==> config.mk <==
export PLATFORM = asap7
export DESIGN_NAME = ahb_lite_master
export DESIGN_NICKNAME = d
export VERILOG_FILES = /design/src/rtl/ahb_pkg.sv /design/src/rtl/ahb_lane_steer.sv /design/src/rtl/ahb_lite_master.sv
export SDC_FILE = /design/constraint.sdc
export NUM_CORES = 1
export LEC_CHECK = 0
export ABC_AREA = 1
export BUFFER_PORTS_ARGS = -buffer_cell BUFx2_ASAP7_75t_R
export CORE_ASPECT_RATIO = 2
export CORE_UTILIZATION = 43
export CORNER = WC
export DETAILED_ROUTE_END_ITERATION = 10
export PLACE_DENSITY = 0.73
export SLEW_MARGIN = 20
export SYNTH_ARGS = -nofsm -noshare
export SYNTH_HDL_FRONTEND = slang
export SYNTH_SLANG_ARGS = --single-unit
export TNS_END_PERCENT = 1
==> constraint.sdc <==
# times in ps, capacitances in fF
create_clock -name clk -period 455 [get_ports clk]
set_input_delay 91 -clock clk [delete_from_list [all_inputs] [get_ports clk]]
set_output_delay 91 -clock clk [all_outputs]
set_load 2 [all_outputs]
==> src/rtl/ahb_pkg.sv <==
// rtl/ahb_pkg.sv - shared AHB-Lite transfer encodings and master state type
package ahb_pkg;

  localparam logic [1:0] HTRANS_IDLE   = 2'b00;
  localparam logic [1:0] HTRANS_NONSEQ = 2'b10;

  localparam logic [1:0] HSIZE_BYTE = 2'b00;
  localparam logic [1:0] HSIZE_HALF = 2'b01;
  localparam logic [1:0] HSIZE_WORD = 2'b10;

  typedef enum logic [1:0] {
    MST_IDLE = 2'b00,
    MST_ADDR = 2'b01,
    MST_DATA = 2'b10,
    MST_ERR  = 2'b11
  } mst_state_e;

endpackage

==> src/rtl/ahb_lane_steer.sv <==
// rtl/ahb_lane_steer.sv - little-endian byte-lane steering for AHB write and read data
module ahb_lane_steer
  import ahb_pkg::*;
#(
  parameter int DATA_WIDTH = 32
) (
  input  logic [1:0]            size,
  input  logic [1:0]            addr_lo,
  input  logic [DATA_WIDTH-1:0] wdata,
  input  logic [DATA_WIDTH-1:0] hrdata,
  output logic [DATA_WIDTH-1:0] hwdata,
  output logic [DATA_WIDTH-1:0] rdata
);

  localparam logic [DATA_WIDTH-1:0] BYTE_MASK = {{(DATA_WIDTH-8){1'b0}}, 8'hFF};
  localparam logic [DATA_WIDTH-1:0] HALF_MASK = {{(DATA_WIDTH-16){1'b0}}, 16'hFFFF};

  logic [4:0] shamt;

  always_comb begin
    shamt  = 5'd0;
    hwdata = wdata;
    rdata  = hrdata;
    case (size)
      HSIZE_BYTE: begin
        shamt  = {addr_lo, 3'b000};
        hwdata = (wdata & BYTE_MASK) << shamt;
        rdata  = (hrdata >> shamt) & BYTE_MASK;
      end
      HSIZE_HALF: begin
        shamt  = {addr_lo[1], 4'b0000};
        hwdata = (wdata & HALF_MASK) << shamt;
        rdata  = (hrdata >> shamt) & HALF_MASK;
      end
      // Word and the illegal size 11 both pass straight through.
      default: ;
    endcase
  end

endmodule

==> src/rtl/ahb_lite_master.sv <==
// rtl/ahb_lite_master.sv - single-outstanding AHB-Lite initiator driven by a command/response port
module ahb_lite_master
  import ahb_pkg::*;
#(
  parameter int ADDR_WIDTH = 7,
  parameter int DATA_WIDTH = 32
) (
  input  logic                  clk,
  input  logic                  nRst,
  input  logic                  cmd_valid,
  output logic                  cmd_ready,
  input  logic                  cmd_write,
  input  logic [ADDR_WIDTH-1:0] cmd_addr,
  input  logic [1:0]            cmd_size,
  input  logic [DATA_WIDTH-1:0] cmd_wdata,
  output logic                  rsp_valid,
  output logic [DATA_WIDTH-1:0] rsp_rdata,
  output logic                  rsp_error,
  output logic                  hsel,
  output logic [ADDR_WIDTH-1:0] haddr,
  output logic [1:0]            htrans,
  output logic [1:0]            hsize,
  output logic                  hwrite,
  output logic [DATA_WIDTH-1:0] hwdata,
  input  logic [DATA_WIDTH-1:0] hrdata,
  input  logic                  hready,
  input  logic                  hresp
);

  mst_state_e            state_q, state_d;
  logic                  cmd_ready_q, cmd_ready_d;
  logic                  rsp_valid_q, rsp_valid_d;
  logic                  rsp_error_q, rsp_error_d;
  logic [DATA_WIDTH-1:0] rsp_rdata_q, rsp_rdata_d;
  logic                  hsel_q, hsel_d;
  logic [ADDR_WIDTH-1:0] haddr_q, haddr_d;
  logic [1:0]            htrans_q, htrans_d;
  logic [1:0]            hsize_q, hsize_d;
  logic                  hwrite_q, hwrite_d;
  logic [DATA_WIDTH-1:0] hwdata_q, hwdata_d;
  logic [DATA_WIDTH-1:0] wdata_q, wdata_d;

  logic [DATA_WIDTH-1:0] wdata_steered;
  logic [DATA_WIDTH-1:0] rdata_steered;

  ahb_lane_steer #(
    .DATA_WIDTH(DATA_WIDTH)
  ) u_lane_steer (
    .size    (hsize_q),
    .addr_lo (haddr_q[1:0]),
    .wdata   (wdata_q),
    .hrdata  (hrdata),
    .hwdata  (wdata_steered),
    .rdata   (rdata_steered)
  );

  always_comb begin
    state_d     = state_q;
    cmd_ready_d = cmd_ready_q;
    rsp_valid_d = 1'b0;
    rsp_error_d = rsp_error_q;
    rsp_rdata_d = rsp_rdata_q;
    hsel_d      = hsel_q;
    haddr_d     = haddr_q;
    htrans_d    = htrans_q;
    hsize_d     = hsize_q;
    hwrite_d    = hwrite_q;
    hwdata_d    = hwdata_q;
    wdata_d     = wdata_q;

    case (state_q)
      MST_IDLE: begin
        if (cmd_valid) begin
          state_d     = MST_ADDR;
          cmd_ready_d = 1'b0;
          hsel_d      = 1'b1;
          htrans_d    = HTRANS_NONSEQ;
          haddr_d     = cmd_addr;
          hsize_d     = cmd_size;
          hwrite_d    = cmd_write;
          wdata_d     = cmd_wdata;
        end
      end
      MST_ADDR: begin
        if (hready) begin
          state_d  = MST_DATA;
          hsel_d   = 1'b0;
          htrans_d = HTRANS_IDLE;
          hwdata_d = wdata_steered;
        end
      end
      MST_DATA: begin
        if (hresp && !hready) begin
          state_d = MST_ERR;
        end else if (hready) begin
          // A single-cycle ERROR is a slave protocol violation; still report it as an error.
          state_d     = MST_IDLE;
          cmd_ready_d = 1'b1;
          rsp_valid_d = 1'b1;
          rsp_error_d = hresp;
          rsp_rdata_d = (hresp || hwrite_q) ? '0 : rdata_steered;
        end
      end
      MST_ERR: begin
        if (hready) begin
          state_d     = MST_IDLE;
          cmd_ready_d = 1'b1;
          rsp_valid_d = 1'b1;
          rsp_error_d = 1'b1;
          rsp_rdata_d = '0;
        end
      end
      default: state_d = MST_IDLE;
    endcase
  end

  always_ff @(posedge clk or negedge nRst) begin
    if (!nRst) begin
      state_q     <= MST_IDLE;
      cmd_ready_q <= 1'b1;
      rsp_valid_q <= 1'b0;
      rsp_error_q <= 1'b0;
      rsp_rdata_q <= '0;
      hsel_q      <= 1'b0;
      haddr_q     <= '0;
      htrans_q    <= HTRANS_IDLE;
      hsize_q     <= 2'b00;
      hwrite_q    <= 1'b0;
      hwdata_q    <= '0;
      wdata_q     <= '0;
    end else begin
      state_q     <= state_d;
      cmd_ready_q <= cmd_ready_d;
      rsp_valid_q <= rsp_valid_d;
      rsp_error_q <= rsp_error_d;
      rsp_rdata_q <= rsp_rdata_d;
      hsel_q      <= hsel_d;
      haddr_q     <= haddr_d;
      htrans_q    <= htrans_d;
      hsize_q     <= hsize_d;
      hwrite_q    <= hwrite_d;
      hwdata_q    <= hwdata_d;
      wdata_q     <= wdata_d;
    end
  end

  assign cmd_ready = cmd_ready_q;
  assign rsp_valid = rsp_valid_q;
  assign rsp_error = rsp_error_q;
  assign rsp_rdata = rsp_rdata_q;
  assign hsel      = hsel_q;
  assign haddr     = haddr_q;
  assign htrans    = htrans_q;
  assign hsize     = hsize_q;
  assign hwrite    = hwrite_q;
  assign hwdata    = hwdata_q;

endmodule

### Yosys cells after proc, flatten, opt, wreduce, memory -nomap -nowiden

Cells that the tools add are included.
Widths: inputs -> output; s select.

| operators by class | value |
|---|---|
| multiply operators | 0 |
| multiplexer cells | 29 |
| div/mod/pow operators | 0 |
| add/sub/neg operators | 0 |
| reductions and logical operators | 14 |
| $lt $le $gt $ge | 0 |
| shifts and indexed selects | 4 |
| bitwise operators | 0 |
| equal/unequal tests | 9 |

Operators with widths:

| kind | number |
|---|---|
| $pmux 32 s2 | 3 |
| $mux 32 | 4 |
| $shl 16x5->32 | 1 |
| $shl 8x5->32 | 1 |
| $shr 32x5->16 | 1 |
| $shr 32x5->8 | 1 |
| $mux 2 | 6 |
| $mux 1 | 10 |
| $ne 2x2->1 const B | 5 |
| $pmux 2 s4 | 1 |
| $pmux 1 s2 | 3 |
| $reduce_and 2->1 | 3 |
| $reduce_and 3->1 | 2 |
| $eq 2x1->1 const B | 2 |
| $eq 2x2->1 const B | 2 |
| $logic_not 2->1 | 2 |
| $pmux 2 s2 | 1 |
| $reduce_and 4->1 | 1 |
| $reduce_bool 2->1 | 2 |
| $pmux 1 s3 | 1 |
| $reduce_bool 3->1 | 1 |
| $logic_and 1x1->1 | 1 |
| $logic_not 1->1 | 1 |
| $logic_or 1x1->1 | 1 |

| word-level totals | value |
|---|---|
| input port bits | 79 |
| memory bits (writable) | 0 |
| register bits after elaboration | 114 |
| output and inout port bits | 80 |
| bits in latches | 0 |
| memories | 0 |
| memory bits (read-only) | 0 |

### Logic depth before layout (Yosys ltp)

Gate-level depths: netlist of run 1.

| depth | value |
|---|---|
| word-level depth | 6 |
| mapped depth | 8 |

### Cells and area by module

Synthesis of run 1 repeated with hierarchy kept, for this count alone.

| second synthesis, totals | value |
|---|---|
| cell total of the unflattened synthesis | 846 |
| area total of the unflattened synthesis | 110.079 µm² |

Modules (own cells, without submodules):

| module | seq. area each (µm²) | times used | area an instance (µm²) | cells an instance |
|---|---|---|---|---|
| ahb_lite_master | 42.457 | 1 | 87.218 | 605 |
| ahb_lane_steer | 0.000 | 1 | 22.861 | 241 |

### Worst setup path before layout of run 1

Ideal clock, no wire load.

| path | value |
|---|---|
| path kind | reg2reg |
| start point | register state_q[1] |
| end point | register rsp_rdata_q[20], in the netlist rsp_rdata[20] |
| path buffers | 1 |
| path slack | 82.9 ps |
| required time | 416.0 ps |
| cell stages (with the launch flop) | 7 |
| arrival | 333.1 ps |
| cells stage by stage | DFFASRHQNx1 -> INVx6 -> NAND2x2 -> NOR3x2 -> INVx8 -> BUFx12f -> OAI22x1 |

| on the way | value |
|---|---|
| cells in the longest elaborated chain, start to end | 3 |
| elaborated cells between the ends (all ways) | 8 |
| classes of those cells | eq/ne: 5; mux: 1; reduce/logical: 2 |

RTL lines:

| what | RTL line | source |
|---|---|---|
| from (decl) | ahb_lite_master.sv:30 | `mst_state_e state_q, state_d;` |
| from (signal assigned) | ahb_lite_master.sv:132 | `state_q <= state_d;` |
| $eq 2x2->1 | ahb_lite_master.sv:71 | `case (state_q)` |
| $ne 2x2->1 (no line) or $reduce_bool 2->1 (tied branches) | - |  |
| $reduce_and 4->1 (no line) | - |  |
| to (signal assigned) | ahb_lite_master.sv:136 | `rsp_rdata_q <= rsp_rdata_d;` |
| to (decl) | ahb_lite_master.sv:34 | `logic [DATA_WIDTH-1:0] rsp_rdata_q, rsp_rdata_d;` |

Several ways; a longest one is shown, not always the timed one.
A chain may end at the register's enable or synchronous reset.

### Worst setup path after layout of run 1

| path | value |
|---|---|
| start point | register hsize_q[1], in the netlist hsize[1] |
| end point | output port hsize[1] |

RTL lines:

| what | RTL line | source |
|---|---|---|
| from (decl) | ahb_lite_master.sv:38 | `logic [1:0] hsize_q, hsize_d;` |
| from (signal assigned) | ahb_lite_master.sv:140 | `hsize_q <= hsize_d;` |
| to (decl) | ahb_lite_master.sv:22 | `output logic [1:0] hsize,` |

No word-level cell between the ends.

==> metrics.md, run 1 <==
| Metric | Value |
|---|---|
| RSZ-0062 raised after global routing | yes |
| CTS tree | built |
| Clock Pin Slew Worst Setup and Hold Paths | 50 ps |
| Net switching power | 554.2 µW |
| Comb pwr share | 54.5% |
| Layout Nets | 1018 |
| Max_cap viols | 0 |
| GRT Total Usage | 9.792% |
| Endpoint class of the critical path | output port |
| Critical Path Max Stage Delay | 133 ps |
| Min cycle time layout | 438.3 ps |
| Num CTS Buffers | 9 |
| Area grow syn2layout | 25.89% |
| Clock root cell | BUFx4 |
| Post-synthesis adder-cell area fraction | 0% |
| Die Wd | 12.27 µm |
| Final HPWL DP | 1.723 mm |
| H-tree depth | 3 |
| Mapped Avg Cell Area | 0.1408 µm² |
| Multi-input gate area | 38.71 µm² |
| Status | complete, no violations |
| Worst skew pair latency | 104 ps |
| Seq pwr share | 35.8% |
| Max Fclk | 2282 MHz |
| Power Dens Cells | 10780 mW/mm² |
| Worst vdd ir | 3410 µV |
| Final hold violation count | 0 |
| Placer Congestion | 0.5349 |
| Top FF cell, synth | DFFASRHQNx1 |
| Share of the yosys chip area belonging to registers | 46.82% |
| I/O Pins | 159 |
| Period utilisation layout | 96.33% |
| Largest net degree at the start of global routing | 45 |
| #FFs+latches synth | 112 |
| Row count | 75 |
| Slowest cell on crit path | DFFASRHQNx1 |
| Longest Clk Path Bufs | 2 |
| Switching part of the total | 45.03% |
| Routed wire length | 2.180 mm |
| Async SR Flop Fraction | 100.0% |
| Full die area | 276.5 µm² |
| CP Max Fanout | 34 |
| Drt first pass iters | 3 |
| Die height | 22.54 µm |
| Core area | 206.7 µm² |
| Setup Skew | 7.607 ps |
| Number of global-route vias before repair | 6053 |
| Diode count | 0 |
| Slew margin rel. | 50.17% |
| Via count | 6365 |
| Simple-Gate Fraction of Synth Area | 21.61% |
| Total gr overflow | 0 |
| Post-detailed-route count of antenna-violating nets | 0 |
| Global-route wire length before repair | 3.314 mm |
| Synth warn | 1 |
| Port Buffers | 157 |
| Internal | 675.3 µW |
| Fillers | 1154 |
| Share of post-route cells with drive strength above 1 | 30.30% |
| Largest family of logic cells by synthesized area | simple AND/OR/NAND/NOR gates |
| CTS sink cnt | 112 |
| Initial core utilization | 43.87% |
| Compound-cell area share of the yosys netlist | 21.08% |
| Via density | 5.818 |
| Pleak | 1.053 µW |
| Hold Path Class | in -> reg |
| Mapped cell area | 90.67 µm² |
| Worst Path Class, Setup | reg -> out |
| Distinct cells, synth | 29 |
| Least-Margin Pin Slew | 159.5 ps |
| Cell Chain, Critical Path | INVx8 -> BUFx16f -> BUFx4f |
| Reg area | 42.46 µm² |
| Finish-stage setup viols | 0 |
| Critical path launch point type | flop |
| Setup TNS | 0 ps |
| Clk pwr share | 9.7% |
| Final hold slack | 9.802 ps |
| Average routed wire per standard cell | 1.993 µm |
| Mapped Cells | 644 |
| Drt drc | 0 |
| Detailed Route Iter0 Violations | 139 |
| Req. time, crit path | 364 ps |
| Worst path arrival time | 347 ps |
| XOR/XNOR Fraction of Synth Area | 0% |
| Count of pins over their slew limit | 0 |
==> cells in the final DEF (no fill, tap or decap), drive strengths merged <==
cell type / instances
AOI21: 32
OA21: 25
NOR2: 68
AO21: 44
INV: 114
OR3: 9
NAND3: 1
AOI22: 8
OAI21: 37
OAI22: 24
AND3: 2
TIEHI: 112
NAND2: 113
AND2: 10
OR4: 8
CKINVDC: 2
DFFASRHQN: 112
TIELO: 1
BUF: 221
NOR3: 1
==> power by group through the flow <==
stage | combinational [µW] | clock (µW) | sequential, µW
CTS | 668 | 121 | 441
floorplan | 533 | 0 | 428
finish | 671 | 120 | 440
detailed placement | 662 | 0 | 448
global route | 708 | 129 | 447
global placement | 656 | 0 | 446
==> worst paths after layout <==
path,start,to,slack (ps),cells after the start
setup / recovery,hsize[1],hsize[1],17,3
hold / removal,cmd_wdata[12],wdata_q[12],10,2
setup reg to reg,hsize[1],hwdata[6],27,6
hold reg to reg,rsp_rdata[22],rsp_rdata[22],82,1
max in group asynchronous,nRst,hwdata[25],292,3
min in group asynchronous,nRst,haddr[2],12,2
==> metrics by stage <==
stage	utilization [%]	setup slack [ps]	total power (µW)	instance area [µm²]	std cells
2_1_floorplan	-	82.93	960.9	95.53	755
3_3_place_gp	53.05	42.44	1102	109.6	1049
3_5_place_dp	53.05	37.41	1110	109.6	1049
4_1_cts	54.19	4.396	1231	112.0	1067
5_1_grt	55.23	-1.883	1284	114.1	1094
6_report	55.23	16.70	1231	114.1	1094
==> worst max-delay path, delay by kind of cell, from the launching register on <==
family | cells | cell delay, ps
buffers and inverters | 3 | 102
flip-flops | 1 | 133
==> layer usage <==
layer  wire (µm)  part of all wire (%)  GRT usage, %  up-vias
M1             -                     -             -     2492
M7             0                     0             0        -
M4           166                   7.6         2.839       75
M3          1270                    58         23.07      304
M2           654                    30         17.79     3492
M5            88                   4.0         3.437        2
M6             0                     0             0        0
==> Yosys cell counts (9+ instances only) <==
| master | number | area, µm² |
|---|---|---|
| OAI21x1 | 37 | 4.316 |
| NOR2x1 | 67 | 5.861 |
| OAI22x1 | 24 | 3.499 |
| BUFx2 | 17 | 1.239 |
| DFFASRHQNx1 | 112 | 42.46 |
| OR3x1 | 9 | 0.7873 |
| AOI21x1 | 32 | 3.732 |
| AND2x2 | 10 | 0.8748 |
| AO21x1 | 44 | 3.849 |
| OA21x2 | 25 | 2.552 |
| BUFx6f | 12 | 1.750 |
| NAND2x1 | 111 | 9.710 |
| INVx1 | 101 | 4.418 |
==> timing repair <==
item | 4_1_cts | 5_1_grt
endpoints found under the setup margin | 2 | 10
gates cloned | 0 | 0
resized for setup | 4 | 4
setup buffers | 1 | 1
endpoints found under the hold margin | 18 | 26
hold buffers | 1 | 26
==> flip-flops by register name (all words and copies together) (netlist names), 2 cells and up <==
name       flops
haddr          7
wdata_q       32
rsp_rdata     32
hsize          2
hwdata        32
state_q        2
==> area by class of cell <==
cell class                      instances  area share (%)
Tie cell                              113           4.330
Clock buffer                           10          0.8686
Inverter                              110           4.586
Sequential cell                       112           37.20
Multi-Input combinational cell        382           33.91
Tap cell                              150           3.832
Timing Repair Buffer                  211           14.36
Clock inverter                          6          0.9197
==> cells by family (layout without fill, tap and decap cells) <==
group,Yosys count,count (layout)
simple gates,212,212
compound gates,170,170
buf+inv,148,337
flops,112,112
other cells,2,113
No activity file was read; power rests on OpenSTA's default activity.
==> run 2: changes to the inputs <==
--- a/config.mk
+++ b/config.mk
@@ -8,10 +8,11 @@
 export ABC_AREA = 1
 export BUFFER_PORTS_ARGS = -buffer_cell BUFx2_ASAP7_75t_R
 export CORE_ASPECT_RATIO = 2
-export CORE_UTILIZATION = 43
+export CORE_UTILIZATION = 55
 export CORNER = WC
 export DETAILED_ROUTE_END_ITERATION = 10
-export PLACE_DENSITY = 0.73
+export MAX_ROUTING_LAYER = M5
+export PLACE_DENSITY = 0.88
 export SLEW_MARGIN = 20
 export SYNTH_ARGS = -nofsm -noshare
 export SYNTH_HDL_FRONTEND = slang
==> metrics.md, run 2 (synthesis results as in run 1) <==
| Metric | Value |
|---|---|
| Status | complete, but fails checks |
| Failing checks | negative setup slack |
| Clock Pin Slew Worst Setup and Hold Paths | 50 ps |
| Count of pins over their slew limit | 0 |
| Post-placement cell count | 1023 |
| Power Dens Cells | 10940 mW/mm² |
| Top Family by Delay on Critical Path | buffers and inverters |
| End point of the critical path | hsize[1] |
| Cell Chain, Critical Path | BUFx10 -> INVx13 -> BUFx2 |
| WP depth | 3 |
| Post-detailed-route count of antenna-violating nets | 0 |
| RSZ-0062 raised after global routing | yes |
| Most frequent cells in the layout | 165 x BUFx2, 112 x DFFASRHQNx1, 112 x TIEHIx1 |
| Die height | 20.16 µm |
| Worst path arrival time | 366 ps |
| Drt first pass iters | 4 |
| CP Max Fanout | 35 |
| Routed wire length | 1.937 mm |
| Final worst slack | -1.570 ps |
| Layout Nets | 983 |
| Final hold violation count | 0 |
| Period utilisation layout | 100.3% |
| Endpoint class of the critical path | output port |
| Worst vdd ir | 3609 µV |
| Num CTS Buffers | 9 |
| Reg area | 42.46 µm² |
| Largest net degree at the start of global routing | 59 |
| Die Wd | 11.08 µm |
| Multi-input gate area | 38.71 µm² |
| R2R setup slack | 35 ps |
| Total gr overflow | 0 |
| Core area | 160.7 µm² |
| CTS tree | built |
| Min cycle time layout | 456.6 ps |
| Area grow syn2layout | 22.22% |
| Final HPWL DP | 1.542 mm |
| Least-Margin Pin Slew | 208.6 ps |
| Share of post-route cells with drive strength above 1 | 27.61% |
| Setup TNS | -1.570 ps |
| CP startpoint | hsize[1] |
| CP bufs+invs | 3 |
| Full die area | 223.3 µm² |
| Req. time, crit path | 364 ps |
| H-tree depth | 3 |
| Initial core utilization | 56.42% |
| Clock root cell | BUFx4 |
| Setup Skew | 9.071 ps |
| Reg2reg start | hsize[1] |
| Detailed Route Iter0 Violations | 185 |
| R2R depth | 7 |
| Global-route wire length before repair | 3.082 mm |
| Via density | 6.016 |
| Postcts setup bufs | 0 |
| Average routed wire per standard cell | 1.861 µm |
| Max_cap viols | 0 |
| Worst Path Class, Setup | reg -> out |
| GRT Total Usage | 14.19% |
| Placer Congestion | 0.6101 |
| Worst skew pair latency | 100 ps |
| CTS sink cnt | 112 |
| Layout Cells excl Fill | 1041 |
| R2r endpoint | hwdata[27] |
| Drt drc | 0 |
| Slew margin rel. | 34.81% |
| Finish-stage setup viols | 1 |
| Port Buffers | 157 |
| Max Fclk | 2190 MHz |
| Via count | 6263 |
| Number of global-route vias before repair | 6084 |
| Longest Clk Path Bufs | 2 |
| Critical Path Max Stage Delay | 108 ps |
| Most common cell after layout, fill and taps aside | BUFx2 |
| Pleak | 1.013 µW |
| Fillers | 845 |
| Critical path launch point type | flop |
| Slowest cell on crit path | DFFASRHQNx1 |
| Diode count | 0 |
| Row count | 66 |
| Hold Path Class | in -> reg |
| I/O Pins | 159 |
[run 2: where the power goes]
part	switching [µW]	internal, µW
Sequential	73.8	363
Combinational	390	265
Clock	73.6	46.2
[run 2: stage by stage]
stage               cell area, µm²  worst slack, ps  hold slack (ps)  util [%]  total power (µW)
detailed placement           108.6            46.60            83.38     67.56              1096
global placement             108.6            53.57            82.71     67.56              1087
CTS                          110.6           0.5627            9.243     68.81              1210
floorplan                    95.53            82.93            48.16         -             960.9
global route                 110.8           -6.643            5.836     68.96              1261
finish                       110.8           -1.570            12.01     68.96              1213
[run 2: worst min-delay path by stage]
stage,from,endpoint,slack [ps],depth (start not counted)
finish,cmd_wdata[0],wdata_q[0],12,2
detailed placement,rsp_rdata[26],rsp_rdata[26],83,1
global route,cmd_addr[0],haddr[0],6,2
floorplan,nRst,cmd_ready,48,0
global placement,rsp_rdata[29],rsp_rdata[29],83,1
CTS,nRst,rsp_rdata[9],9,1
[run 2: layout make-up]
cell class / count / area share (%)
flip-flops and latches: 112 / 38.31
well taps: 132 / 3.473
clock buffers: 13 / 1.276
tie cells: 113 / 4.460
inverters: 110 / 4.776
clock inverters: 3 / 0.4473
repair buffers: 176 / 12.33
multi-input cells: 382 / 34.93
[run 2: routing by layer]
layer | up-vias | GRT usage, % | routed length (µm)
M5 | 0 | 3.746 | 92
M7 | - | - | 0
M4 | 85 | 2.919 | 185
M6 | 0 | - | 0
M1 | 2422 | - | -
M2 | 3350 | 21.35 | 582
M3 | 406 | 24.62 | 1076
[run 2: repair_timing]
item                                    in CTS  in global routing
hold endpoints to repair                     0                  1
resized for setup                            2                  4
hold buffers                                 0                  1
cloned                                       0                  0
endpoints found under the setup margin       1                  2
pin swaps                                    0                  0
